File: config.mk
export PLATFORM = ihp-sg13g2
export DESIGN_NAME = ctrl_fsm
export DESIGN_NICKNAME = d
export VERILOG_FILES = /design/src/rtl/ctrl_fsm.sv
export SDC_FILE = /design/constraint.sdc
export NUM_CORES = 1
export LEC_CHECK = 0
export BUFFER_PORTS_ARGS = -buffer_cell sg13g2_buf_2
export CORE_AREA = 20 20 83 86
export CTS_CLUSTER_DIAMETER = 150
export DETAILED_ROUTE_END_ITERATION = 8
export DIE_AREA = 0 0 103 106
export REMOVE_ABC_BUFFERS = 1
export SLEW_MARGIN = 20
export SYNTH_ARGS = -nofsm -noshare
export SYNTH_HDL_FRONTEND = slang
export SYNTH_SLANG_ARGS = --single-unit
File: constraint.sdc
create_clock -name clk -period 2.7 [get_ports clk]
set_input_delay 0.54 -clock clk [delete_from_list [all_inputs] [get_ports clk]]
set_output_delay 0.54 -clock clk [all_outputs]
set_load 0.01 [all_outputs]
File: src/rtl/ctrl_fsm.sv
// Multi-cycle RV32I control unit: instruction decode, LOAD/STORE sequencing with a
// req/ack handshake and timeout, and flush-slot insertion. Optional perf counters: CTRL_PERF_EN.
module ctrl_fsm #(
    parameter int TIMEOUT = 16,
    parameter int TO_W    = 5
`ifdef CTRL_PERF_EN
    ,
    parameter int CNT_W   = 32
`endif
) (
    input  logic             clk,
    input  logic             rst,
    input  logic [4:0]       opcode,
    input  logic [2:0]       func3,
    input  logic [6:0]       func7,
    input  logic             b,
    input  logic             mem_ack,
    output logic [2:0]       imm_type,
    output logic             alu1_sel,
    output logic             alu2_sel,
    output logic [3:0]       alu_op,
    output logic [2:0]       cmp_op,
    output logic [1:0]       rd_sel,
    output logic [1:0]       pc_sel,
    output logic             mem_sel,
    output logic             reg_wr,
    output logic             we,
    output logic             mem_req,
    output logic             bus_err,
    output logic             nop,
    output logic [1:0]       state
`ifdef CTRL_PERF_EN
    ,
    output logic [CNT_W-1:0] cyc_cnt,
    output logic [CNT_W-1:0] ret_cnt,
    output logic [CNT_W-1:0] stall_cnt
`endif
);

    localparam logic [4:0] OPC_LOAD   = 5'b00000;
    localparam logic [4:0] OPC_OP_IMM = 5'b00100;
    localparam logic [4:0] OPC_STORE  = 5'b01000;
    localparam logic [4:0] OPC_OP     = 5'b01100;
    localparam logic [4:0] OPC_LUI    = 5'b01101;
    localparam logic [4:0] OPC_BRANCH = 5'b11000;
    localparam logic [4:0] OPC_JALR   = 5'b11001;
    localparam logic [4:0] OPC_JAL    = 5'b11011;

    localparam logic [2:0] IMM_I       = 3'd0;
    localparam logic [2:0] IMM_U       = 3'd1;
    localparam logic [2:0] IMM_J       = 3'd2;
    localparam logic [2:0] IMM_B       = 3'd3;
    localparam logic [2:0] IMM_S       = 3'd4;
    localparam logic [2:0] IMM_DEFAULT = 3'd5;

    localparam logic ALU1_RS  = 1'b0;
    localparam logic ALU1_PC  = 1'b1;
    localparam logic ALU2_IMM = 1'b0;
    localparam logic ALU2_RS  = 1'b1;

    localparam logic [3:0] ALU_ADD  = 4'd0;
    localparam logic [3:0] ALU_SUB  = 4'd1;
    localparam logic [3:0] ALU_SLL  = 4'd2;
    localparam logic [3:0] ALU_SLT  = 4'd3;
    localparam logic [3:0] ALU_SLTU = 4'd4;
    localparam logic [3:0] ALU_XOR  = 4'd5;
    localparam logic [3:0] ALU_SRL  = 4'd6;
    localparam logic [3:0] ALU_SRA  = 4'd7;
    localparam logic [3:0] ALU_OR   = 4'd8;
    localparam logic [3:0] ALU_AND  = 4'd9;

    localparam logic [2:0] CMP_EQ  = 3'd0;
    localparam logic [2:0] CMP_NE  = 3'd1;
    localparam logic [2:0] CMP_LT  = 3'd2;
    localparam logic [2:0] CMP_GE  = 3'd3;
    localparam logic [2:0] CMP_LTU = 3'd4;
    localparam logic [2:0] CMP_GEU = 3'd5;

    localparam logic [1:0] RD_ALU  = 2'd0;
    localparam logic [1:0] RD_IMM  = 2'd1;
    localparam logic [1:0] RD_PCP4 = 2'd2;
    localparam logic [1:0] RD_MEM  = 2'd3;

    localparam logic [1:0] PC_P4  = 2'd0;
    localparam logic [1:0] PC_ALU = 2'd1;
    localparam logic [1:0] PC_OLD = 2'd2;

    localparam logic MEM_PC  = 1'b0;
    localparam logic MEM_ALU = 1'b1;

    localparam logic [TO_W-1:0] TO_LAST = TO_W'(TIMEOUT - 1);

    typedef enum logic [1:0] {
        S_EXEC    = 2'd0,
        S_LD_WAIT = 2'd1,
        S_LD_WB   = 2'd2,
        S_ST_WAIT = 2'd3
    } state_t;

    state_t          r_state;
    state_t          w_state_nxt;
    logic            r_nop_q;
    logic            w_nop_nxt;
    logic [TO_W-1:0] r_to_cnt;
    logic [TO_W-1:0] w_to_nxt;
    logic            w_timeout;
    logic            w_is_op;
    logic            w_unused_func7;

    assign w_unused_func7 = &{1'b0, func7[6], func7[4:0]};
    assign w_is_op        = (opcode == OPC_OP) || (opcode == OPC_OP_IMM);
    assign w_timeout      = (r_to_cnt == TO_LAST) && !mem_ack;
    assign state          = r_state;

    always_comb begin
        imm_type = IMM_DEFAULT;
        alu1_sel = ALU1_RS;
        alu2_sel = ALU2_IMM;
        unique case (opcode)
            OPC_LOAD, OPC_OP_IMM, OPC_JALR: imm_type = IMM_I;
            OPC_LUI:    imm_type = IMM_U;
            OPC_STORE:  imm_type = IMM_S;
            OPC_JAL: begin
                imm_type = IMM_J;
                alu1_sel = ALU1_PC;
            end
            OPC_BRANCH: begin
                imm_type = IMM_B;
                alu1_sel = ALU1_PC;
            end
            OPC_OP:     alu2_sel = ALU2_RS;
            default: ;
        endcase
    end

    always_comb begin
        unique case (func3)
            3'b001:  cmp_op = CMP_NE;
            3'b100:  cmp_op = CMP_LT;
            3'b101:  cmp_op = CMP_GE;
            3'b110:  cmp_op = CMP_LTU;
            3'b111:  cmp_op = CMP_GEU;
            default: cmp_op = CMP_EQ;
        endcase
    end

    // SUB only exists for register-register ops; OP_IMM with func7[5] set is still ADDI.
    always_comb begin
        alu_op = ALU_ADD;
        if (w_is_op) begin
            unique case (func3)
                3'b000:  alu_op = (opcode == OPC_OP && func7[5]) ? ALU_SUB : ALU_ADD;
                3'b001:  alu_op = ALU_SLL;
                3'b010:  alu_op = ALU_SLT;
                3'b011:  alu_op = ALU_SLTU;
                3'b100:  alu_op = ALU_XOR;
                3'b101:  alu_op = func7[5] ? ALU_SRA : ALU_SRL;
                3'b110:  alu_op = ALU_OR;
                default: alu_op = ALU_AND;
            endcase
        end
    end

    always_ff @(posedge clk) begin
        if (rst) begin
            r_state  <= S_EXEC;
            r_nop_q  <= 1'b1;
            r_to_cnt <= '0;
        end else begin
            r_state  <= w_state_nxt;
            r_nop_q  <= w_nop_nxt;
            r_to_cnt <= w_to_nxt;
        end
    end

    always_comb begin
        w_state_nxt = r_state;
        w_nop_nxt   = 1'b0;
        w_to_nxt    = '0;
        reg_wr      = 1'b0;
        we          = 1'b0;
        mem_req     = 1'b0;
        bus_err     = 1'b0;
        nop         = 1'b0;
        pc_sel      = PC_P4;
        mem_sel     = MEM_PC;
        rd_sel      = (opcode == OPC_LUI) ? RD_IMM : RD_ALU;

        unique case (r_state)
            S_EXEC: begin
                if (r_nop_q) begin
                    nop = 1'b1;
                end else begin
                    unique case (opcode)
                        OPC_OP, OPC_OP_IMM, OPC_LUI: reg_wr = 1'b1;
                        OPC_JAL, OPC_JALR: begin
                            reg_wr    = 1'b1;
                            rd_sel    = RD_PCP4;
                            pc_sel    = PC_ALU;
                            w_nop_nxt = 1'b1;
                        end
                        OPC_BRANCH: begin
                            if (b) begin
                                pc_sel    = PC_ALU;
                                w_nop_nxt = 1'b1;
                            end
                        end
                        OPC_LOAD: begin
                            mem_req     = 1'b1;
                            mem_sel     = MEM_ALU;
                            pc_sel      = PC_OLD;
                            w_state_nxt = S_LD_WAIT;
                        end
                        OPC_STORE: begin
                            mem_req     = 1'b1;
                            we          = 1'b1;
                            mem_sel     = MEM_ALU;
                            pc_sel      = PC_OLD;
                            w_state_nxt = S_ST_WAIT;
                        end
                        default: nop = 1'b1;
                    endcase
                end
            end
            S_LD_WAIT: begin
                mem_req = 1'b1;
                mem_sel = MEM_ALU;
                pc_sel  = PC_OLD;
                if (mem_ack) begin
                    w_state_nxt = S_LD_WB;
                end else if (w_timeout) begin
                    bus_err     = 1'b1;
                    pc_sel      = PC_P4;
                    w_state_nxt = S_EXEC;
                    w_nop_nxt   = 1'b1;
                end else begin
                    w_to_nxt = r_to_cnt + 1'b1;
                end
            end
            S_LD_WB: begin
                reg_wr      = 1'b1;
                rd_sel      = RD_MEM;
                w_state_nxt = S_EXEC;
                w_nop_nxt   = 1'b1;
            end
            default: begin
                mem_req = 1'b1;
                we      = 1'b1;
                mem_sel = MEM_ALU;
                pc_sel  = PC_OLD;
                if (mem_ack || w_timeout) begin
                    bus_err     = !mem_ack;
                    pc_sel      = PC_P4;
                    w_state_nxt = S_EXEC;
                    w_nop_nxt   = 1'b1;
                end else begin
                    w_to_nxt = r_to_cnt + 1'b1;
                end
            end
        endcase

        // Reset must kill any side effect in the very cycle it is asserted.
        if (rst) begin
            reg_wr  = 1'b0;
            we      = 1'b0;
            mem_req = 1'b0;
            bus_err = 1'b0;
            pc_sel  = PC_P4;
        end
    end

`ifdef CTRL_PERF_EN
    logic             w_retire;
    logic             w_stall;
    logic [CNT_W-1:0] r_cyc_cnt;
    logic [CNT_W-1:0] r_ret_cnt;
    logic [CNT_W-1:0] r_stall_cnt;

    assign w_stall  = (r_state == S_LD_WAIT) || (r_state == S_ST_WAIT);
    assign w_retire = (r_state == S_LD_WB)
                   || (r_state == S_ST_WAIT && mem_ack)
                   || (r_state == S_EXEC && !r_nop_q &&
                       (w_is_op || opcode == OPC_LUI || opcode == OPC_JAL ||
                        opcode == OPC_JALR || opcode == OPC_BRANCH));

    always_ff @(posedge clk) begin
        if (rst) begin
            r_cyc_cnt   <= '0;
            r_ret_cnt   <= '0;
            r_stall_cnt <= '0;
        end else begin
            r_cyc_cnt <= r_cyc_cnt + 1'b1;
            if (w_retire)
                r_ret_cnt <= r_ret_cnt + 1'b1;
            if (w_stall)
                r_stall_cnt <= r_stall_cnt + 1'b1;
        end
    end

    assign cyc_cnt   = r_cyc_cnt;
    assign ret_cnt   = r_ret_cnt;
    assign stall_cnt = r_stall_cnt;
`endif

endmodule

After elaboration in Yosys (flattened, before gate mapping) --
Index checks and enable logic that the tools add are counted.
Operators by class: add/subtract/negate cells 1, multiply operators 0, divide/modulo/power cells 0, $lt $le $gt $ge 0, eq/ne operators 20, shift operators 0, muxes and demuxes 55, bitwise gates (word level) 0, reduce and logical (&&, ||, !) cells 18
Operators with widths (number):
- one-hot mux 3 bit (5 select lines) | 2
- one-hot mux 4 bit (7 select lines) | 1
- 2-to-1 mux 1 bit | 25
- 2-to-1 mux 2 bit | 11
- == test 5 x 4 -> 1 bit (second input constant) | 4
- one-hot mux 2 bit (3 select lines) | 3
- == test 5 bit (second input constant) | 3
- 2-to-1 mux 5 bit | 3
- == test 3 bit (second input constant) | 4
- one-hot mux 1 bit (2 select lines) | 5
- one-hot mux 5 bit (2 select lines) | 1
- OR reduction 2 bit | 5
- one-hot mux 2 bit (2 select lines) | 2
- OR reduction 8 bit | 1
- == test 3 x 2 -> 1 bit (second input constant) | 2
- adder 5 x 1 -> 5 bit (second input constant) | 1
- == test 5 x 3 -> 1 bit (second input constant) | 1
- logical NOT 5 bit | 1
- OR reduction 5 bit | 1
- 2-to-1 mux 4 bit | 1
- AND reduction 4 bit | 1
- nonzero test 4 bit | 1
- == test 3 x 1 -> 1 bit (second input constant) | 1
- logical NOT 3 bit | 1
- 11 further kinds | 13
Word-level totals: register bits after elaboration 8, latch bits 0, memory bits (writable) 0, bits in read-only memories 0, input bits 19, output and inout bits 24, word-level logic and storage cells 97, memories 0

Logic depth before layout (Yosys ltp) --
Gate-level depths: netlist of run 1.
depth in word-level cells 6, mapped depth 5, depth with buffers taken out 4

Worst setup path before layout of run 1 --
OpenSTA, ideal clock, no wires.
path kind input-to-output, start input opcode[4], end output alu_op[0], arrival time 1.081 ns, required time 2.160 ns, setup slack 1.079 ns, stages on the path 4, buffers on the path 0, cell sequence nor3_1 > and3_1 > nand2_1 > a221oi_1
On the way: word-level cells in the longest chain between the ends 5, elaborated cells between the ends (all ways) 7, classes of those cells eq/ne: 2; mux: 3; reduce/logical: 2
RTL lines:
- from (decl) | RTL line 13 | input logic [4:0] opcode,
- == test 5 x 4 -> 1 bit | RTL line 111, 152
- logical AND 1 bit | RTL line 152 | 3'b000: alu_op = (opcode == OPC_OP && func7[5]) ? ALU_SUB : ALU_ADD;
- 2-to-1 mux 1 bit | RTL line 152
- one-hot mux 4 bit (7 select lines) | RTL line 151 | unique case (func3)
- 2-to-1 mux 4 bit (*) | RTL line 150 | if (w_is_op) begin
- to (decl) | RTL line 21 | output logic [3:0] alu_op,
Every way passes the cells marked *; elsewhere a longest branch is shown, timed or not.

Worst setup path in the final report of run 1 --
start input opcode[2], end output alu_op[0]
Same word-level chain as after synthesis.

==> results of run 1 <==
==> power breakdown <==
part           internal, mW  total (mW)  switching, mW
Combinational        0.0200      0.0454         0.0254
Clock                0.0219      0.0449         0.0229
Sequential            0.161       0.162       0.000894
Total                 0.203       0.252         0.0492
==> registers in the layout (all words and copies together) (netlist names) <==
register and count:
r_nop_q 1, r_to_cnt 5, state 2
==> cell type report <==
type | instances | share of cell area (%)
multi-input cells | 85 | 48.6
inverters | 6 | 1.95
tie cells | 8 | 3.47
clock buffers | 3 | 1.63
repair buffers | 39 | 20.8
flip-flops and latches | 8 | 23.5
==> worst max-delay path, stage by stage <==
cell and delay [ns]:
buf_2 0.10, nand2b_1 0.12, nand3b_1 0.20, or2_1 0.15, a221oi_1 0.09, buf_2 0.12
==> cells by family after synthesis <==
kind of cell           after synthesis
AND/OR/NAND/NOR                     59
flip-flops                           8
XOR/XNOR                             4
buffers and inverters                9
other                                1
AO/OA/AOI/OAI                       21
multiplexers                         1
==> through the flow <==
step | total power, mW | cells | worst slack [ns] | hold WS (ns)
2_1_floorplan | 0.186 | 107 | 1.08 | 0.283
3_3_place_gp | 0.209 | 146 | 0.851 | 0.303
3_5_place_dp | 0.210 | 146 | 0.846 | 0.311
4_1_cts | 0.256 | 149 | 0.837 | 0.324
5_1_grt | 0.266 | 149 | 0.731 | 0.339
6_report | 0.252 | 149 | 0.837 | 0.324
==> metal layers <==
layer	global-route usage [%]	wire length, um
Metal5	0	0
Metal2	10.8	1660
Metal3	6.32	1460
Metal4	0	43
==> worst max-delay path by stage <==
| stage | from | end | slack (ns) | depth (start not counted) |
|---|---|---|---|---|
| floorplan | opcode[4] | alu_op[0] | 1.08 | 4 |
| global placement | opcode[2] | alu_op[0] | 0.85 | 6 |
| detailed placement | opcode[2] | alu_op[0] | 0.85 | 6 |
| CTS | opcode[2] | alu_op[0] | 0.84 | 6 |
| global route | opcode[2] | alu_op[0] | 0.73 | 6 |
| finish | opcode[2] | alu_op[0] | 0.84 | 6 |
==> cell usage in the layout, fill, tap and decap left out, types with 4 or more instances in the layout <==
| cell type | n |
|---|---|
| a21oi_1 | 12 |
| buf_2 | 39 |
| dfrbpq_1 | 8 |
| inv_1 | 6 |
| nand2_1 | 8 |
| nand2b_1 | 4 |
| nor2_1 | 19 |
| nor2b_1 | 6 |
| o21ai_1 | 5 |
| or2_1 | 5 |
| tiehi | 8 |
==> run summary, run 1 <==
Count leader, synth -> nor2_1
Iteration-0 DRC count of the detailed router -> 22
Worst endpoint required time -> 2.16 ns
Post-Route WL -> 3.16 mm
Hold-critical path endpoint -> r_to_cnt[0]
WP data arrival -> 1.32 ns
Initial antenna violation count -> 0
Total GRT Usage -> 4.10%
Initial Utilization -> 34.2%
Largest family of logic cells by synthesized area -> simple AND/OR/NAND/NOR gates
DR vias/cell -> 5.54
Synth-to-layout area growth -> 29.5%
Mapped Area -> 1290 um^2
Maximum number of pins on one net before global-route repair -> 9
Root Buffer -> buf_2
R2r setup slk -> 1.79 ns
Critical path launch point type -> primary input
Kind of critical path -> primary input to output pin
Routed WL per cell -> 21.2 um
Multi-input gate area -> 813 um^2
Area of the core -> 3770 um^2
Status -> complete, no violations
Post-CTS Resized -> 0
Input/output buffers -> 36
Grt ovf -> 0
Nets@finish -> 170
Top-area cell type share of the netlist area -> 30.4%
#FFs+latches synth -> 8
Die area -> 10900 um^2
Crit. End Element -> output pin
Max clock buf depth -> 2
First-pass GRT wire length -> 5.01 mm
XOR/XNOR Fraction of Synth Area -> 4.50%
Max Slew Vio Count -> 0
Final setup viols -> 0
ANT nets after route -> 0
Final HPWL DP -> 2.69 mm
Post-synthesis sequential area ratio -> 30.4%
Syn avg cell area -> 12.5 um^2
Crit Reg-Reg Startpoint -> state[0]
Chip Height -> 106 um
Max_cap viols -> 0
Final setup skew -> 0.00333 ns
Max-fanout violation count -> 0
Reg area -> 392 um^2
Ys flop type -> dfrbpq_1
DR vias -> 826
TritonCTS sink count -> 8
Fin area -> 1670 um^2
Placer Congestion -> 0.536
DRT Pass-1 Iters -> 4
DR DRC count -> 0
Fin util -> 44.3%
Max_slew headroom -> 94.0%
Hold WC Path Type -> flip-flop to flip-flop
Worst reg2reg endpoint -> state[1]
Top cells by area, synth -> dfrbpq_1 30%, nor2_1 11%, a21oi_1 8.4%, nand2_1 4.5%, nor2b_1 4.2%
Number of fill cells -> 265
ANT cells -> 0
Period utilisation layout -> 69.0%
Min-delay src -> r_to_cnt[0]
Tap Count -> 0
Cell taking the most area after synthesis -> dfrbpq_1
Power Dens Cells -> 151 nW/um^2
CTS buffer count -> 3
Post-synthesis simple-gate area fraction -> 41.1%
Insertion delay to the later sink of the worst-skew pair -> 0.15 ns
Fin. Hold Viols -> 0
RSZ-0062 raised after global routing -> no
Lkg Pwr -> 134 nW
CTS tree -> built
Die width -> 103 um
Yosys cell types -> 30
Post-synthesis compound-gate area fraction -> 16.0%
FMAX -> 0.537 GHz
Setup Buffers After CTS -> 0
Worst-Margin Slew -> 0.151 ns
H-tree lvl count -> 1
I/O pin count -> 43
Clock transition at path regs -> 0.04 ns
Worst-case vdd ir drop -> 871 uV
Post-Syn Instances -> 103
Setup TNS -> 0 ns
Crit-path max FO -> 8
Commonest cells in the synthesized netlist -> 19 x nor2_1, 12 x a21oi_1, 8 x dfrbpq_1, 8 x nand2_1
Worst hold path depth -> 1
Vias in the first global route -> 797
Mux cell area share after synthesis -> 1.41%
Fraction of layout instances using a drive strength above 1 -> 27.5%
Hold_buf cts -> 0
Min cycle time layout -> 1.86 ns
Placed inst area -> 1640 um^2
Reg2reg path depth -> 4
Row cnt -> 16
Syn. warnings -> 1
Note: power is estimated with default switching activity, not from simulation.
==> inputs of run 2 (changes only) <==
--- a/config.mk
+++ b/config.mk
@@ -5,6 +5,7 @@
 export SDC_FILE = /design/constraint.sdc
 export NUM_CORES = 1
 export LEC_CHECK = 0
+export ABC_AREA = 1
 export BUFFER_PORTS_ARGS = -buffer_cell sg13g2_buf_2
 export CORE_AREA = 20 20 83 86
 export CTS_CLUSTER_DIAMETER = 150
==> constraint.sdc (replaced) <==
create_clock -name clk -period 1.6 [get_ports clk]
set_input_delay 0.32 -clock clk [delete_from_list [all_inputs] [get_ports clk]]
set_output_delay 0.32 -clock clk [all_outputs]
set_load 0.01 [all_outputs]
==> run 2 against run 1 <==
Compared with the run above: final cell count is 12% higher; clock power is 72% higher; global-route usage stayed put; largest cell class unchanged; utilization is 0.096 points higher; first-iteration DRC count is 95% higher; register-to-register slack worse by 1.1 ns; critical path type unchanged.
==> run summary, run 2 <==
Metal4 routed WL -> 54 um (+26%)
Fin. Hold Viols -> 0 (unchanged)
Clock transition at path regs -> 0.04 ns (about the same)
Initial antenna violation count -> 0 (unchanged)
Crit. path cell count -> 7 (+1)
Area of the core -> 3770 um^2 (unchanged)
Largest Register -> r_to_cnt
Final setup viols -> 0 (unchanged)
Ys flop type -> dfrbpq_1
Insertion delay to the later sink of the worst-skew pair -> 0.15 ns (about the same)
ANT cells -> 0 (unchanged)
Lkg Pwr -> 137 nW (+2.2%)
Worst endpoint required time -> 1.28 ns (-0.88 ns)
Die area -> 10900 um^2 (unchanged)
Max_cap viols -> 0 (unchanged)
Initial Utilization -> 33.8% (-0.34 points)
Final hold slack -> 0.283 ns (-0.0407 ns)
Post-Syn Instances -> 122 (+18%)
Number of flip-flops in the largest register -> 5 (unchanged)
Synth-to-layout area growth -> 31.1%
Worst-Margin Slew -> 0.211 ns (+0.0597 ns)
Crit-path max FO -> 5 (-3)
Post-CTS Resized -> 0 (unchanged)
Input/output buffers -> 36 (unchanged)
Most frequent cells in the layout -> 39 x buf_2, 26 x nor2_1, 25 x inv_1, 21 x nand2_1, 9 x a21oi_1
Fin area -> 1670 um^2 (+0.22%)
I/O pin count -> 43 (unchanged)
CTS buffer count -> 3 (unchanged)
Yosys cell types -> 20 (-33%)
Post-synthesis sequential area ratio -> 30.7% (+0.30 points)
Hold WC Path Type -> flip-flop to flip-flop
Reg2reg path depth -> 7 (+3)
CTS tree -> built
DR DRC count -> 0 (unchanged)
Row cnt -> 16 (unchanged)
Critical path launch point type -> primary input
Min cycle time layout -> 1.38 ns
Root Buffer -> buf_2
Commonest cells in the synthesized netlist -> 26 x nor2_1, 25 x inv_1, 21 x nand2_1
Top-area cell type share of the netlist area -> 30.7% (+0.30 points)
Tap Count -> 0 (unchanged)
Post-Route WL -> 3.17 mm (+0.32%)
Routed WL per cell -> 19.0 um (-10%)
Top cells by area, synth -> dfrbpq_1 31%, nor2_1 15%, nand2_1 12%, inv_1 11%, a21oi_1 6.4%
Mapped Area -> 1280 um^2 (-0.98%)
#FFs+latches synth -> 8 (unchanged)
Total GRT Usage -> 4.10% (unchanged)
Metal2 wire length -> 1.56 mm (-6.2%)
Final setup skew -> 0.00620 ns (+0.00287 ns)
Hold_buf cts -> 0 (unchanged)
Max-fanout violation count -> 0 (unchanged)
Kind of critical path -> primary input to output pin
Grt ovf -> 0 (unchanged)
Setup Buffers After CTS -> 0 (unchanged)
ANT nets after route -> 0 (unchanged)
Fraction of layout instances using a drive strength above 1 -> 27.5% (+0.028 points)
Chip Height -> 106 um (unchanged)
Slowest stage cell, crit path -> nand3_1
CP delay by family, top -> simple AND/OR/NAND/NOR gates
First-pass GRT wire length -> 5.01 mm (unchanged)
FMAX -> 0.726 GHz
Commonest non-fill, non-tap cell in the layout -> buf_2
DR vias -> 850 (+2.9%)
TritonCTS sink count -> 8 (unchanged)
Iteration-0 DRC count of the detailed router -> 43 (+95%)
Nets@finish -> 188 (+11%)
Placer Congestion -> 0.538 (+0.34%)
Max Slew Vio Count -> 0 (unchanged)
Max incr delay on CP -> 0.20 ns (about the same)
DRT Pass-1 Iters -> 4 (unchanged)
Syn. warnings -> 1 (unchanged)
CP bufs+invs -> 2 (unchanged)
Worst-case vdd ir drop -> 1830 uV (+110%)
WP data arrival -> 1.06 ns (-0.26 ns)
Setup TNS -> 0 ns (unchanged)
Cell taking the most area after synthesis -> dfrbpq_1
Final HPWL DP -> 2.82 mm (+4.6%)
Vias in the first global route -> 891 (+12%)
Crit. End Element -> output pin
Worst hold path depth -> 2 (+1)
Worst path cell trace -> buf_2 > nor3_2 > nand3_1 > nand2_2 > nand2_2 > a21oi_1 > buf_2
Count leader, synth -> nor2_1
Metal3 Routed Length -> 1.56 mm (+6.9%)
Placed inst area -> 1650 um^2 (+0.22%)
Status -> complete, no violations
RSZ-0062 raised after global routing -> no
Die width -> 103 um (unchanged)
Max clock buf depth -> 2 (unchanged)
Max_slew headroom -> 91.6% (-2.4 points)
Syn avg cell area -> 10.5 um^2 (-16%)
Maximum number of pins on one net before global-route repair -> 7 (-2)
H-tree lvl count -> 1 (unchanged)
Power Dens Cells -> 249 nW/um^2 (+65%)
Period utilisation layout -> 86.0%
DR vias/cell -> 5.09 (-8.2%)
-- run 2: cell types whose count changed after synthesis, sizes merged, moves of 5 or more --
| cell | previous run | this run |
|---|---|---|
| inv | 6 | 25 |
| nand2 | 8 | 26 |
| nand3 | 2 | 8 |
| nor2 | 19 | 27 |
| or2 | 5 | 0 |
-- run 2: logic make-up (layout without fill, tap and decap cells) --
group	after synthesis	count (layout)	share of synthesized area [%]
AND/OR/NAND/NOR	73	73	47.0
buffers and inverters	26	64	11.2
AO/OA/AOI/OAI	13	13	9.37
flip-flops	8	8	30.7
other	1	8	0.568
XOR/XNOR	1	1	1.14
-- run 2: cell type report --
class | count | area, um^2
Fill cell | 259 | 2100
Multi-Input combinational cell | 87 | 735
Sequential cell | 8 | 392
Timing Repair Buffer | 36 | 327
Inverter | 25 | 136
Tie cell | 8 | 58.1
Clock buffer | 3 | 27.2
-- run 2: path summary, 6_finish.rpt --
path | startpoint | to | slack, ns
worst max-delay path | opcode[1] | pc_sel[1] | 0.22
worst min-delay path | r_to_cnt[4] | r_to_cnt[4] | 0.28
worst max register to register | state[0] | state[1] | 0.66
worst min register to register | r_to_cnt[4] | r_to_cnt[4] | 0.28
-- run 2: power breakdown --
group	internal (mW)	switching, mW
registers	0.271	0.00116
logic	0.0281	0.0402
clock network	0.0370	0.0400
-- run 2: routing by layer --
layer | part of all wire (%) | track usage (%) | up-vias
Metal1 | - | - | 462
Metal2 | 49 | 9.52 | 373
Metal3 | 49 | 7.08 | 15
Metal4 | 1.7 | 0.184 | 0
Metal5 | 0 | 0 | -
-- run 2: stage by stage --
stage	cells	utilization [%]	setup WS, ns	total power [mW]
after CTS	167	44.4	0.227	0.420
final	167	44.4	0.223	0.417
after floorplan	128	-	0.455	0.309
after global placement	164	43.7	0.231	0.343
after detailed placement	164	43.7	0.229	0.344
after global routing	167	44.4	0.125	0.436
-- run 2: worst reg2reg max path: stages, from the launching register on --
cell and delay (ns):
dfrbpq_1 0.25, inv_1 0.08, nor2_1 0.06, inv_1 0.05
nor2_1 0.14, nand2_2 0.12, nand2_1 0.05, nor2b_1 0.09
